## config.mk

```make
export PLATFORM = ihp-sg13g2
export DESIGN_NAME = serial_add_sequencer
export DESIGN_NICKNAME = d
export VERILOG_FILES = /design/src/rtl/serial_add_sequencer.sv
export SDC_FILE = /design/constraint.sdc
export NUM_CORES = 1
export LEC_CHECK = 0
export BUFFER_PORTS_ARGS = -buffer_cell sg13g2_buf_4
export CAP_MARGIN = 30
export CORE_MARGIN = 20
export CORE_UTILIZATION = 55
export DETAILED_ROUTE_END_ITERATION = 8
export GPL_ROUTABILITY_DRIVEN = 0
export PLACE_DENSITY = 0.77
export SKIP_CTS_REPAIR_TIMING = 1
export SYNTH_ARGS = -nofsm -noshare
export SYNTH_HDL_FRONTEND = slang
export SYNTH_SLANG_ARGS = --single-unit
```

## constraint.sdc

```tcl
create_clock -name clock -period 1.4 [get_ports clock]
set_clock_uncertainty 0.05 [all_clocks]
set_input_delay 0.07 -clock clock [delete_from_list [all_inputs] [get_ports clock]]
set_output_delay 0.07 -clock clock [all_outputs]
set_load 0.1 [all_outputs]
```

## src/rtl/serial_add_sequencer.sv

```systemverilog
// serial_add_sequencer
//   Buffers operand pairs in a small FIFO and runs them one at a time through
//   an external serial adder using a start/done handshake. Results are held in
//   a one-entry output slot with a valid/ready handshake. A watchdog discards a
//   job whose adder never completes and raises a sticky error.
//
// Ports
//   clock              rising-edge clock
//   reset_n            synchronous active-low reset
//   in_valid/in_ready  operand-pair handshake
//   in_a, in_b         operand pair
//   ain, bin           operands driven to the adder (held for the whole job)
//   start              adder start request
//   done               adder completion, held high while start is high
//   sum                adder result, valid while done is high
//   out_valid/out_ready result handshake
//   out_sum            captured result
//   busy               FIFO non-empty or FSM not idle
//   err                sticky watchdog error
//   jobs_done          count of captured results (wraps at 8 bits)
module serial_add_sequencer #(
  parameter int bit_width = 8,
  parameter int depth     = 4,
  parameter int wd_limit  = 2 * bit_width + 4
) (
  input  logic                 clock,
  input  logic                 reset_n,
  input  logic                 in_valid,
  output logic                 in_ready,
  input  logic [bit_width-1:0] in_a,
  input  logic [bit_width-1:0] in_b,
  output logic [bit_width-1:0] ain,
  output logic [bit_width-1:0] bin,
  output logic                 start,
  input  logic                 done,
  input  logic [bit_width-1:0] sum,
  output logic                 out_valid,
  input  logic                 out_ready,
  output logic [bit_width-1:0] out_sum,
  output logic                 busy,
  output logic                 err,
  output logic [7:0]           jobs_done
);

  localparam int aw  = (depth > 1) ? $clog2(depth) : 1;
  localparam int wdw = $clog2(wd_limit + 1);
  localparam logic [aw:0]    full_count = (aw + 1)'(depth);
  localparam logic [wdw-1:0] wd_last    = wdw'(wd_limit - 1);

  typedef enum logic [1:0] {IDLE, LAUNCH, WAIT_DONE, RELEASE} state_t;

  state_t               state;
  logic [bit_width-1:0] fifo_a [depth];
  logic [bit_width-1:0] fifo_b [depth];
  logic [aw-1:0]        wr_ptr;
  logic [aw-1:0]        rd_ptr;
  logic [aw:0]          count;
  logic [wdw-1:0]       wd_cnt;

  logic push;
  logic pop;
  logic slot_free;
  logic capture;

  assign in_ready  = (count < full_count);
  assign push      = in_valid && in_ready;
  // A new job only launches once the adder has dropped done from the last one.
  assign pop       = (state == IDLE) && (count != '0) && !done;
  assign slot_free = !out_valid || out_ready;
  assign capture   = (state == WAIT_DONE) && done && slot_free;
  assign busy      = (count != '0) || (state != IDLE);

  // Operand storage carries no control meaning, so it is not reset.
  always_ff @(posedge clock) begin
    if (push) begin
      fifo_a[wr_ptr] <= in_a;
      fifo_b[wr_ptr] <= in_b;
    end
  end

  // FIFO pointers and occupancy; depth is a power of two so pointers wrap freely.
  always_ff @(posedge clock) begin
    if (!reset_n) begin
      wr_ptr <= '0;
      rd_ptr <= '0;
      count  <= '0;
    end else begin
      if (push) wr_ptr <= wr_ptr + 1'b1;
      if (pop)  rd_ptr <= rd_ptr + 1'b1;
      case ({push, pop})
        2'b10:   count <= count + 1'b1;
        2'b01:   count <= count - 1'b1;
        default: count <= count;
      endcase
    end
  end

  // Job sequencer, result slot, watchdog and counters.
  always_ff @(posedge clock) begin
    if (!reset_n) begin
      state     <= IDLE;
      start     <= 1'b0;
      ain       <= '0;
      bin       <= '0;
      out_valid <= 1'b0;
      out_sum   <= '0;
      err       <= 1'b0;
      jobs_done <= 8'd0;
      wd_cnt    <= '0;
    end else begin
      // A capture in the same cycle as a consume refills the slot.
      if (capture) begin
        out_valid <= 1'b1;
        out_sum   <= sum;
        jobs_done <= jobs_done + 8'd1;
      end else if (out_valid && out_ready) begin
        out_valid <= 1'b0;
      end

      case (state)
        IDLE: begin
          if (pop) begin
            ain    <= fifo_a[rd_ptr];
            bin    <= fifo_b[rd_ptr];
            start  <= 1'b1;
            wd_cnt <= '0;
            state  <= LAUNCH;
          end
        end
        LAUNCH: begin
          state <= WAIT_DONE;
        end
        WAIT_DONE: begin
          if (done) begin
            // With the slot occupied, keep start high so the adder holds sum;
            // the watchdog is frozen meanwhile.
            if (slot_free) begin
              start <= 1'b0;
              state <= RELEASE;
            end
          end else if (wd_cnt == wd_last) begin
            err   <= 1'b1;
            start <= 1'b0;
            state <= RELEASE;
          end else begin
            wd_cnt <= wd_cnt + 1'b1;
          end
        end
        RELEASE: begin
          if (!done) state <= IDLE;
        end
        default: state <= IDLE;
      endcase
    end
  end

endmodule

```

[Yosys cells after proc, flatten, opt, wreduce, memory -nomap -nowiden]
Memories as Yosys holds them, arrays and structs flattened. A register that Yosys moved wholly into a read port is not among the register bits.
Cells that the tools add are included.
Storage, ports and cells
  memory bits (writable): 64
  word-level logic and storage cells: 75
  output and inout port bits: 37
  memories kept: 2
  bits of input ports: 29
  bits in registers: 33
Operators by class
  reduce and logical (&&, ||, !) cells: 23
  bitwise gates (word level): 1
  order comparisons: 1
  equality and inequality tests: 12
  add/subtract/negate cells: 6
  multiplexer cells: 20
Memory list
  fifo_a: depth 4, bits a word 8, rd ports 1, clocked after memory_dff 1, write ports 1, line 53  | logic [bit_width-1:0] fifo_a [depth];
  fifo_b: depth 4, bits a word 8, rd ports 1, clocked after memory_dff 1, write ports 1, line 54  | logic [bit_width-1:0] fifo_b [depth];
Operators by type and width (count)
  2-to-1 mux 5 bit: 3
  AND reduction 4 bit: 3
  2-to-1 mux 2 bit: 5
  one-hot mux 5 bit (2 select lines): 1
  adder 8 x 1 -> 8 bit, second input constant: 1
  2-to-1 mux 1 bit: 8
  inequality test 2 bit, second input constant: 4
  one-hot mux 2 bit (4 select lines): 1
  nonzero test 2 bit: 4
  == test 2 bit, second input constant: 3
  logical AND 1 bit: 6
  one-hot mux 3 bit (2 select lines): 1
  adder 5 x 1 -> 5 bit, second input constant: 1
  == test 5 bit, second input constant: 1
  adder 2 x 1 -> 2 bit, second input constant: 2
  == test 2 x 1 -> 1 bit, second input constant: 2
  logical NOT 1 bit: 4
  adder 3 x 1 -> 3 bit, second input constant: 1
  < comparator 3 bit, second input constant: 1
  inequality test 3 x 2 -> 1 bit, second input constant: 1
  inequality test 3 bit, second input constant: 1
  AND reduction 3 bit: 1
  nonzero test 3 bit: 1
  subtractor 3 x 1 -> 3 bit, second input constant: 1
  5 further kinds: 6

[Depth between registers and ports, before layout]
Gate-level depths: netlist (run 1).
  depth in word-level cells: 5
  depth in mapped cells: 7
  mapped depth without buffers: 4

[Worst setup path before layout (run 1)]
Ideal clock, no wire load.
  path type: register -> register
  start: reg jobs_done[0]
  end: reg jobs_done[7]
  path slack: 0.013 ns
  buffers on the path: 0
  period minus slack after synthesis: 1.387 ns
  arrival: 1.219 ns
  stages on the path, launching flop included: 5
  setup time: 0.118 ns
  data required time: 1.232 ns
  path through: dfrbpq_1 > nand4_1 > nor4_2 > nand3_1 > mux2_1
Between the ends
  cells in the longest elaborated chain, start to end: 1
RTL lines
  start: declaration: line 42  | output logic [7:0] jobs_done
  start signal: assignment: line 115  | jobs_done <= jobs_done + 8'd1;
  adder 8 x 1 -> 8 bit: line 115
No other way between the ends.
A chain may end at the register's enable or synchronous reset.

[Worst setup path in the final report (run 1)]
  start: reg out_valid
  end: reg out_sum[2]
Between the ends
  cells in the longest elaborated chain, start to end: 3
RTL lines
  start: declaration: line 37  | output logic out_valid,
  start signal: assignment: line 105  | out_valid <= 1'b0;
  start signal: assignment: line 113  | out_valid <= 1'b1;
  start signal: assignment: line 117  | out_valid <= 1'b0;
  logical NOT 1 bit: line 69  | assign slot_free = !out_valid || out_ready;
  logical OR 1 bit: line 69
  logical AND 1 bit: line 70  | assign capture = (state == WAIT_DONE) && done && slot_free;
  end signal: assignment: line 114  | out_sum <= sum;
  end: declaration: line 39  | output logic [bit_width-1:0] out_sum,
No other way between the ends.

==> results of run 1 <==
## sequential cells by signal, summed over array words and instances (netlist names)
| signal | cells |
|---|---|
| bin | 8 |
| wd_cnt | 5 |
| count | 3 |
| state | 2 |
| fifo_a | 32 |
| jobs_done | 8 |
| ain | 8 |
| err | 1 |
| out_valid | 1 |
| wr_ptr | 2 |
| fifo_b | 32 |
| out_sum | 8 |
| start | 1 |
| rd_ptr | 2 |
## path summary, 6_finish.rpt
path / slack [ns] / startpoint / cells past startpoint / endpoint
worst max-delay path: 0.12 / out_valid / 5 / out_sum[2]
worst min-delay path: 0.15 / sum[4] / 4 / out_sum[4]
worst max register to register: 0.12 / out_valid / 5 / out_sum[2]
worst min register to register: 0.24 / bin[6] / 2 / bin[6]
## worst max-delay path, cell delays in order, from the launching register on
cell           delay, ns
dfrbpq_1            0.21
nor2b_1             0.29
nor2_2              0.13
nand2_1             0.05
dlygate4sd3_1       0.36
a21oi_1             0.06
## routing by layer
metal	up-vias	share of wire [%]	global-route usage, %
Metal4	0	1.3	0
Metal2	1618	55	19.62
Metal3	34	44	11.89
Metal5	-	0	0
Metal1	1968	-	-
## stage by stage
step                total power [mW]  cell area [um2]  hold WS [ns]  std cells
floorplan                      6.922            10310        0.1254        525
global placement               7.260            11100        0.1944        595
detailed placement             7.315            11100        0.1956        595
CTS                            10.04            12040       -0.2519        659
global route                   10.45            12510        0.1189        688
finish                         10.07            12510        0.1471        688
## area by class of cell
cell class / count / area (um2) / area share (%)
inverter: 26 / 141.5 / 1.131
sequential: 113 / 5536 / 44.25
multi-input combinational: 242 / 3358 / 26.85
timing repair buffer: 130 / 1716 / 13.72
clock inverter: 15 / 81.65 / 0.6526
clock buffer: 49 / 856.4 / 6.846
tie: 113 / 820.1 / 6.555
## cell usage in the layout, fill, tap and decap left out
cell type,n
nand4_1,1
nor4_1,2
xnor2_1,14
nand3b_1,2
nand2_1,14
or4_1,1
inv_1,41
buf_8,18
nor2b_2,1
a221oi_1,1
nor2b_1,3
or3_1,2
o21ai_1,29
buf_4,98
buf_1,31
nor2_1,23
mux4_1,16
a21oi_1,17
and3_1,1
mux2_1,66
dlygate4sd3_1,29
nand2_2,3
nand2b_1,4
or2_2,1
tiehi,113
nand2b_2,1
nand3_1,20
nor4_2,2
buf_2,3
and2_1,2
nor3_2,1
nor3_1,12
dfrbpq_1,113
nor2_2,2
a21o_1,1
## power by group through the flow
stage                     clock, mW  combinational, mW  sequential (mW)
final                          2.74               1.65             5.67
after global routing           2.95               1.77             5.73
after CTS                      2.76               1.61             5.68
after detailed placement          0               1.59             5.72
after global placement            0               1.57             5.69
after floorplan                   0               1.06             5.86
## logic make-up after synthesis
family	Yosys count	share of synthesized area, %
multiplexers	82	19.03
AND/OR/NAND/NOR	98	9.513
XOR/XNOR	14	2.139
buffers and inverters	57	6.285
flip-flops	113	58.28
other	1	0.07641
AO/OA/AOI/OAI	48	4.680
==> impl_metrics.csv, run 1 <==
group,metric,value,unit
power,comb_power_share,16.4,%
power,ir_drop,11.27,mV
synth,synthTopCellsByArea,"dfrbpq_1 (58%), mux2_1 (13%), mux4_1 (6.4%)",
power,swShare,21.25,%
clock_tree,numCtsBuffers,49,
sta,drv_fanout,1,
cells_and_area,n_antenna_cell,0,
setup_path,cp.required,1.65,ns
routing,wl_metal3,7193,um
routing,routed_wirelength,16440,um
cells_and_area,post-route-util,74.28,%
synth,syn_inst,413,
setup_path,cp.arrival,1.53,ns
clock_tree,path_clk_slew,0.04,ns
synth,yosys.cell_types.count,34,
routing,wirelength_metal2,9025,um
die,core,16840,um2
power,p_int,7.929,mW
routing,drc,0,
sta,timing.final.crit_share,91.10,%
sta,relSlewSlack,86.83,%
die,rows,34,
synth,dominantRegCellSynth,"dfrbpq_1",
clock_tree,cts_sinks,113,
placement,place_ws,0.1773,ns
power,p_seq_share,56.4,%
clock_tree,cts_root_buf,"buf_4",
synth,synth_top_area_cell,"dfrbpq_1",
grt,antenna_found_initial,0,
cells_and_area,fillCellCount,680,
synth,synth_seq_cells,113,
clock_tree,tritoncts,"done",
synth,seq_area_frac_synth,58.28,%
grt,grt.overflow.total,0,
die,nWellTaps,0,
setup_path,worstPathMaxFanout,7,
sta,worst_pin_slew,0.3303,ns
cells_and_area,area_growth,31.71,%
sta,final.min_clock_period,1.275,ns
placement,io_buffers,65,
sta,setup_viol,0,
clock_tree,cts_buffer_depth,3,
clock_tree,worstSkewPairLatency,0.43,ns
routing,metal4_length,215,um
run,drv_cap,0,
sta,fin_ws,0.1246,ns
die,die_w,171.4,um
die,io-pin-count,66,
die,dieArea,29380,um2
synth,ys.warnings.count,1,
worst_hold_path,hp-class,"primary input to flop",
power,pwr_density_cell,804.8,nW/um2
power,p_leak,368.5,nW
setup_path,worst_setup_path_end_kind,"flop",
run_status,status,"finished, violations left",
placement,hpwlAfterDp,11720,um
die,die_y,171.4,um
routing,final_antenna_net_count,0,
routing,drtPass1Iterations,4,
power,p_clk_share,27.2,%
grt,grt_usage,7.654,%
setup_path,critPathLaunchType,"flop",
synth,yosysMostFrequentCell,"dfrbpq_1",
grt,grt_max_degree,17,
sta,fmax,0.7841,GHz
clock_tree,ctsHtreeMaxLevel,5,
sta,rsz0062_at_grt,"false",
routing,vias,3620,
synth,yosysTopAreaCellShare,58.28,%
routing,routedWlPerCell,23.89,um
cells_and_area,fin_nets,704,
grt,grt_pass1_vias,3841,
sta,fin_setup_tns,0,ns
sta,maxSlewViolCount,0,
cells_and_area,drive_gt1_share,18.90,%
grt,grt_pass1_wl,25070,um
run_status,violations,"max-fanout violations",
synth,synth_area,9498,um2
routing,via_per_inst,5.262,
power,switchingPower,2.140,mW
synth,yosys-top-cells-count,"dfrbpq_1 (113), mux2_1 (66), o21ai_1 (29)",
routing,drtIter0Drc,136,
setup_path,timing.setup.critical_path_class,"flop to flop",
sta,finalHoldViolations,0,
synth,postSynthAreaPerCell,23.00,um2
die,initial_core_util,56.40,%
No activity file was read; power rests on OpenSTA's default activity.
==> inputs of run 2 (changes only) <==
- CORE_MARGIN: 20 -> unset
- clock period: 1.4 -> 1.3 ns (I/O delays scaled with it)
==> impl_metrics.csv, run 2 (synthesis gave the netlist of run 1 again) <==
group,metric,value,unit
grt,grt_pass1_wl,25990,um
routing,wirelength_metal2,9213,um
run_status,violations,"max-fanout violations",
grt,grt_pass1_vias,3858,
setup_path,crit_path_cell_trace,"nor3_2, buf_2, nand2_1, buf_8",
routing,vias,3685,
cells_and_area,area_growth,32.32,%
placement,io_buffers,65,
cells_and_area,n_antenna_cell,0,
routing,routedWlPerCell,23.90,um
die,dieArea,27690,um2
grt,metal4_usage,0,%
routing,drtPass1Iterations,4,
routing,drtIter0Drc,115,
die,core,16840,um2
sta,relSlewSlack,88.65,%
grt,antenna_found_initial,0,
die,rows,34,
run_status,status,"finished, violations left",
sta,maxSlewViolCount,0,
setup_path,worstPathMaxFanout,5,
power,ir_drop,7.005,mV
routing,final_antenna_net_count,0,
sta,timing.final.crit_share,91.82,%
grt,use_metal2,21.20,%
clock_tree,path_clk_slew,0.04,ns
routing,routed_wirelength,16510,um
cells_and_area,final_cell_mix,"tiehi (113), dfrbpq_1 (107), buf_4 (98)",
sta,final.min_clock_period,1.194,ns
cells_and_area,fin_area,12570,um2
clock_tree,cts_root_buf,"buf_4",
clock_tree,tritoncts,"done",
clock_tree,ctsHtreeMaxLevel,5,
routing,via_per_inst,5.333,
routing,drc,0,
grt,busiest_layer,"Metal2",
routing,metal4_length,239,um
setup_path,cp.required,1.19,ns
sta,worst_pin_slew,0.2845,ns
placement,dp_cells,597,
sta,drv_fanout,1,
clock_tree,cts_sinks,113,
grt,grt.overflow.total,0,
setup_path,max_stage_delay,0.21,ns
die,die_y,166.4,um
sta,setup_viol,0,
grt,grt_usage,8.159,%
die,io-pin-count,66,
run,drv_cap,0,
routing,wl_metal3,7059,um
power,pwr_density_cell,863.2,nW/um2
grt,grt_max_degree,17,
cells_and_area,largestRegisters,"fifo_a (32), fifo_b (32)",
cells_and_area,post-route-util,74.63,%
clock_tree,cts_buffer_depth,3,
grt,use_metal3,12.46,%
sta,finalHoldViolations,0,
die,die_w,166.4,um
power,p_leak,362.7,nW
placement,hpwlAfterDp,11840,um
clock_tree,numCtsBuffers,49,
cells_and_area,layout_commonest_cell,"tiehi",
setup_path,cp_slowest_cell,"dfrbpq_2",
setup_path,timing.setup.critical_path_class,"flop to output port",
setup_path,worst_setup_path_end_kind,"output port",
clock_tree,worstSkewPairLatency,0.42,ns
placement,placedInstanceArea,11130,um2
sta,fmax,0.8377,GHz
setup_path,critPathLaunchType,"flop",
die,nWellTaps,0,
sta,rsz0062_at_grt,"false",
cells_and_area,drive_gt1_share,20.55,%
cells_and_area,final_cells,691,
cells_and_area,fin_nets,707,
setup_path,cp.arrival,1.08,ns
die,initial_core_util,56.40,%
worst_hold_path,hp-class,"primary input to flop",
==> run 2: cell types whose count changed in the layout (fill, tap and decap cells not counted) <==
cell / before / now
dfrbpq_1: 113 / 107
buf_8: 18 / 19
inv_2: 0 / 1
inv_1: 41 / 40
dfrbpq_2: 0 / 6
buf_2: 3 / 7
buf_1: 31 / 29
==> run 2: where the power goes <==
group | switching (mW) | internal, mW
combinational | 0.892 | 0.926
clock | 1.08 | 1.86
sequential | 0.311 | 5.78
==> run 2: layout make-up <==
cell class                 instances  area (um2)
tie                              113       820.1
clock buffer                      49       856.4
inverter                          26       143.3
clock inverter                    15       81.65
timing repair buffer             133        1762
multi-input combinational        242        3358
fill                             700        4273
sequential                       113        5547
==> run 2: final timing paths <==
| kind | from | end | slack, ns | cells past startpoint |
|---|---|---|---|---|
| setup / recovery | count[1] | busy | 0.11 | 4 |
| hold / removal | sum[0] | out_sum[0] | 0.15 | 4 |
| setup reg to reg | state[1] | count[0] | 0.15 | 5 |
| hold reg to reg | bin[5] | bin[5] | 0.24 | 2 |
==> run 2: metrics by stage <==
step	setup slack, ns	power, mW	hold WS [ns]	setup TNS (ns)
finish	0.1063	10.85	0.1490	0
detailed placement	0.1462	7.869	0.1926	0
global route	0.01929	11.28	0.1131	0
floorplan	0.01562	7.456	0.1204	0
CTS	-0.03496	10.81	-0.2490	-0.03496
global placement	0.1648	7.813	0.1872	0
==> run 2: worst max-delay path: cells and delay by family, from the launching register on <==
kind / cells / cell delay [ns]
buffers and inverters: 2 / 0.24
flip-flops: 1 / 0.21
AND/OR/NAND/NOR: 2 / 0.20
==> run 2: metal layers <==
| layer | part of all wire [%] | vias up |
|---|---|---|
| Metal1 | - | 1970 |
| Metal2 | 56 | 1665 |
| Metal3 | 43 | 50 |
| Metal4 | 1.4 | 0 |
| Metal5 | 0 | - |
==> inputs of run 3 (changes only) <==
- PLACE_DENSITY: 0.77 -> 0.78
==> impl_metrics.csv, run 3 (synthesis gave the netlist of run 1 again) <==
group,metric,value,unit
grt,grt_usage,8.340,%
clock_tree,path_clk_slew,0.04,ns
worst_hold_path,hp-class,"primary input to flop",
setup_path,r2r-end,"fifo_b[0][4]",
setup_path,worstPathMaxFanout,7,
sta,setup_viol,0,
sta,worst_pin_slew,0.3433,ns
cells_and_area,n_antenna_cell,0,
cells_and_area,largestRegisters,"fifo_a (32), fifo_b (32)",
sta,finalHoldViolations,0,
clock_tree,tritoncts,"done",
routing,drtPass1Iterations,4,
placement,placedInstanceArea,11130,um2
setup_path,cp_slowest_cell,"buf_1",
setup_path,crit_path_cell_trace,"inv_2, nand2_1, nor3_1, buf_1, mux2_1",
grt,grt_pass1_vias,3902,
routing,routed_wirelength,16740,um
die,io-pin-count,66,
clock_tree,numCtsBuffers,49,
cells_and_area,fin_area,12540,um2
setup_path,cp.arrival,1.44,ns
clock_tree,cts_buffer_depth,3,
sta,rsz0062_at_grt,"false",
setup_path,timing.setup.critical_path_class,"flop to flop",
routing,drtIter0Drc,163,
sta,relSlewSlack,86.31,%
setup_path,cp.required,1.55,ns
cells_and_area,fillCellCount,672,
cells_and_area,fin_nets,703,
cells_and_area,final_cells,687,
die,die_y,166.4,um
routing,highest_layer,"Metal4",
setup_path,timing.rr.start,"count[2]",
routing,vias,3727,
sta,timing.final.crit_share,91.71,%
power,pwr_density_cell,867.4,nW/um2
die,die_w,166.4,um
cells_and_area,final_cell_mix,"tiehi (113), dfrbpq_1 (110), buf_4 (98)",
setup_path,max_stage_delay,0.28,ns
routing,routedWlPerCell,24.36,um
clock_tree,worstSkewPairLatency,0.42,ns
grt,grt_max_degree,17,
sta,drv_fanout,1,
grt,grt_pass1_wl,26280,um
grt,grt.overflow.total,0,
worst_hold_path,hold_start,"sum[0]",
worst_hold_path,hold_depth,4,
placement,dp_cells,594,
die,rows,34,
routing,metal4_length,158,um
sta,fmax,0.8388,GHz
cells_and_area,layout_commonest_cell,"tiehi",
worst_hold_path,min_to,"out_sum[0]",
placement,io_buffers,65,
power,ir_drop,9.630,mV
clock_tree,cts_root_buf,"buf_4",
routing,via_per_inst,5.425,
setup_path,worst_setup_path_end_kind,"flop",
run,drv_cap,0,
routing,final_antenna_net_count,0,
die,initial_core_util,56.40,%
sta,fin_setup_tns,0,ns
placement,hpwlAfterDp,12300,um
run_status,status,"finished, violations left",
run_status,violations,"max-fanout violations",
routing,drc,0,
power,p_leak,370.9,nW
cells_and_area,drive_gt1_share,19.94,%
die,core,16840,um2
setup_path,r2r_slack,0.11,ns
routing,wl_metal3,6924,um
clock_tree,ctsHtreeMaxLevel,5,
clock_tree,cts_sinks,113,
sta,final.min_clock_period,1.192,ns
setup_path,rr_worst_depth,5,
sta,maxSlewViolCount,0,
cells_and_area,area_growth,31.98,%
die,nWellTaps,0,
setup_path,critPathLaunchType,"flop",
grt,antenna_found_initial,0,
die,dieArea,27690,um2
routing,wirelength_metal2,9652,um
run 3: layout make-up:
type	instances	area (um2)	share of cell area, %
Inverter	26	143.3	1.143
Clock inverter	15	81.65	0.6513
Sequential cell	113	5541	44.20
Timing Repair Buffer	129	1735	13.84
Clock buffer	49	856.4	6.832
Multi-Input combinational cell	242	3358	26.79
Tie cell	113	820.1	6.542
run 3: metrics by stage:
step	worst slack [ns]	total power, mW	utilization [%]	hold WS, ns
global placement	0.1238	7.818	66.10	0.1867
finish	0.1078	10.87	74.43	0.1451
global route	0.03033	11.28	74.43	0.1231
floorplan	0.01562	7.456	-	0.1204
CTS	0.02043	10.84	71.67	-0.2551
detailed placement	0.1005	7.891	66.10	0.1876
run 3: worst max-delay path by stage:
| stage | start | depth (start not counted) | slack (ns) | endpoint |
|---|---|---|---|---|
| 2_1_floorplan | out_valid | 5 | 0.02 | jobs_done[7] |
| 6_report | count[2] | 5 | 0.11 | fifo_b[0][4] |
| 3_3_place_gp | count[2] | 5 | 0.12 | fifo_b[0][4] |
| 4_1_cts | count[0] | 3 | 0.02 | busy |
| 3_5_place_dp | count[2] | 5 | 0.10 | fifo_a[1][7] |
| 5_1_grt | count[0] | 3 | 0.03 | busy |
run 3: report_power, final:
part           internal [mW]  total (mW)  switching (mW)
clock network           1.86        2.95            1.10
registers               5.78        6.10           0.326
logic                  0.910        1.82           0.906
total                   8.54        10.9            2.33
run 3: metal layers:
metal   vias to the layer above  global-route usage, %
Metal2                     1723                  22.39
Metal1                     1964                      -
Metal3                       40                  12.18
Metal5                        -                      0
Metal4                        0                      0
run 3: critical path: cells and delay by family, from the launching register on:
family	cells	cell delay, ns
multiplexers	1	0.23
buffers and inverters	2	0.33
flip-flops	1	0.24
AND/OR/NAND/NOR	2	0.22
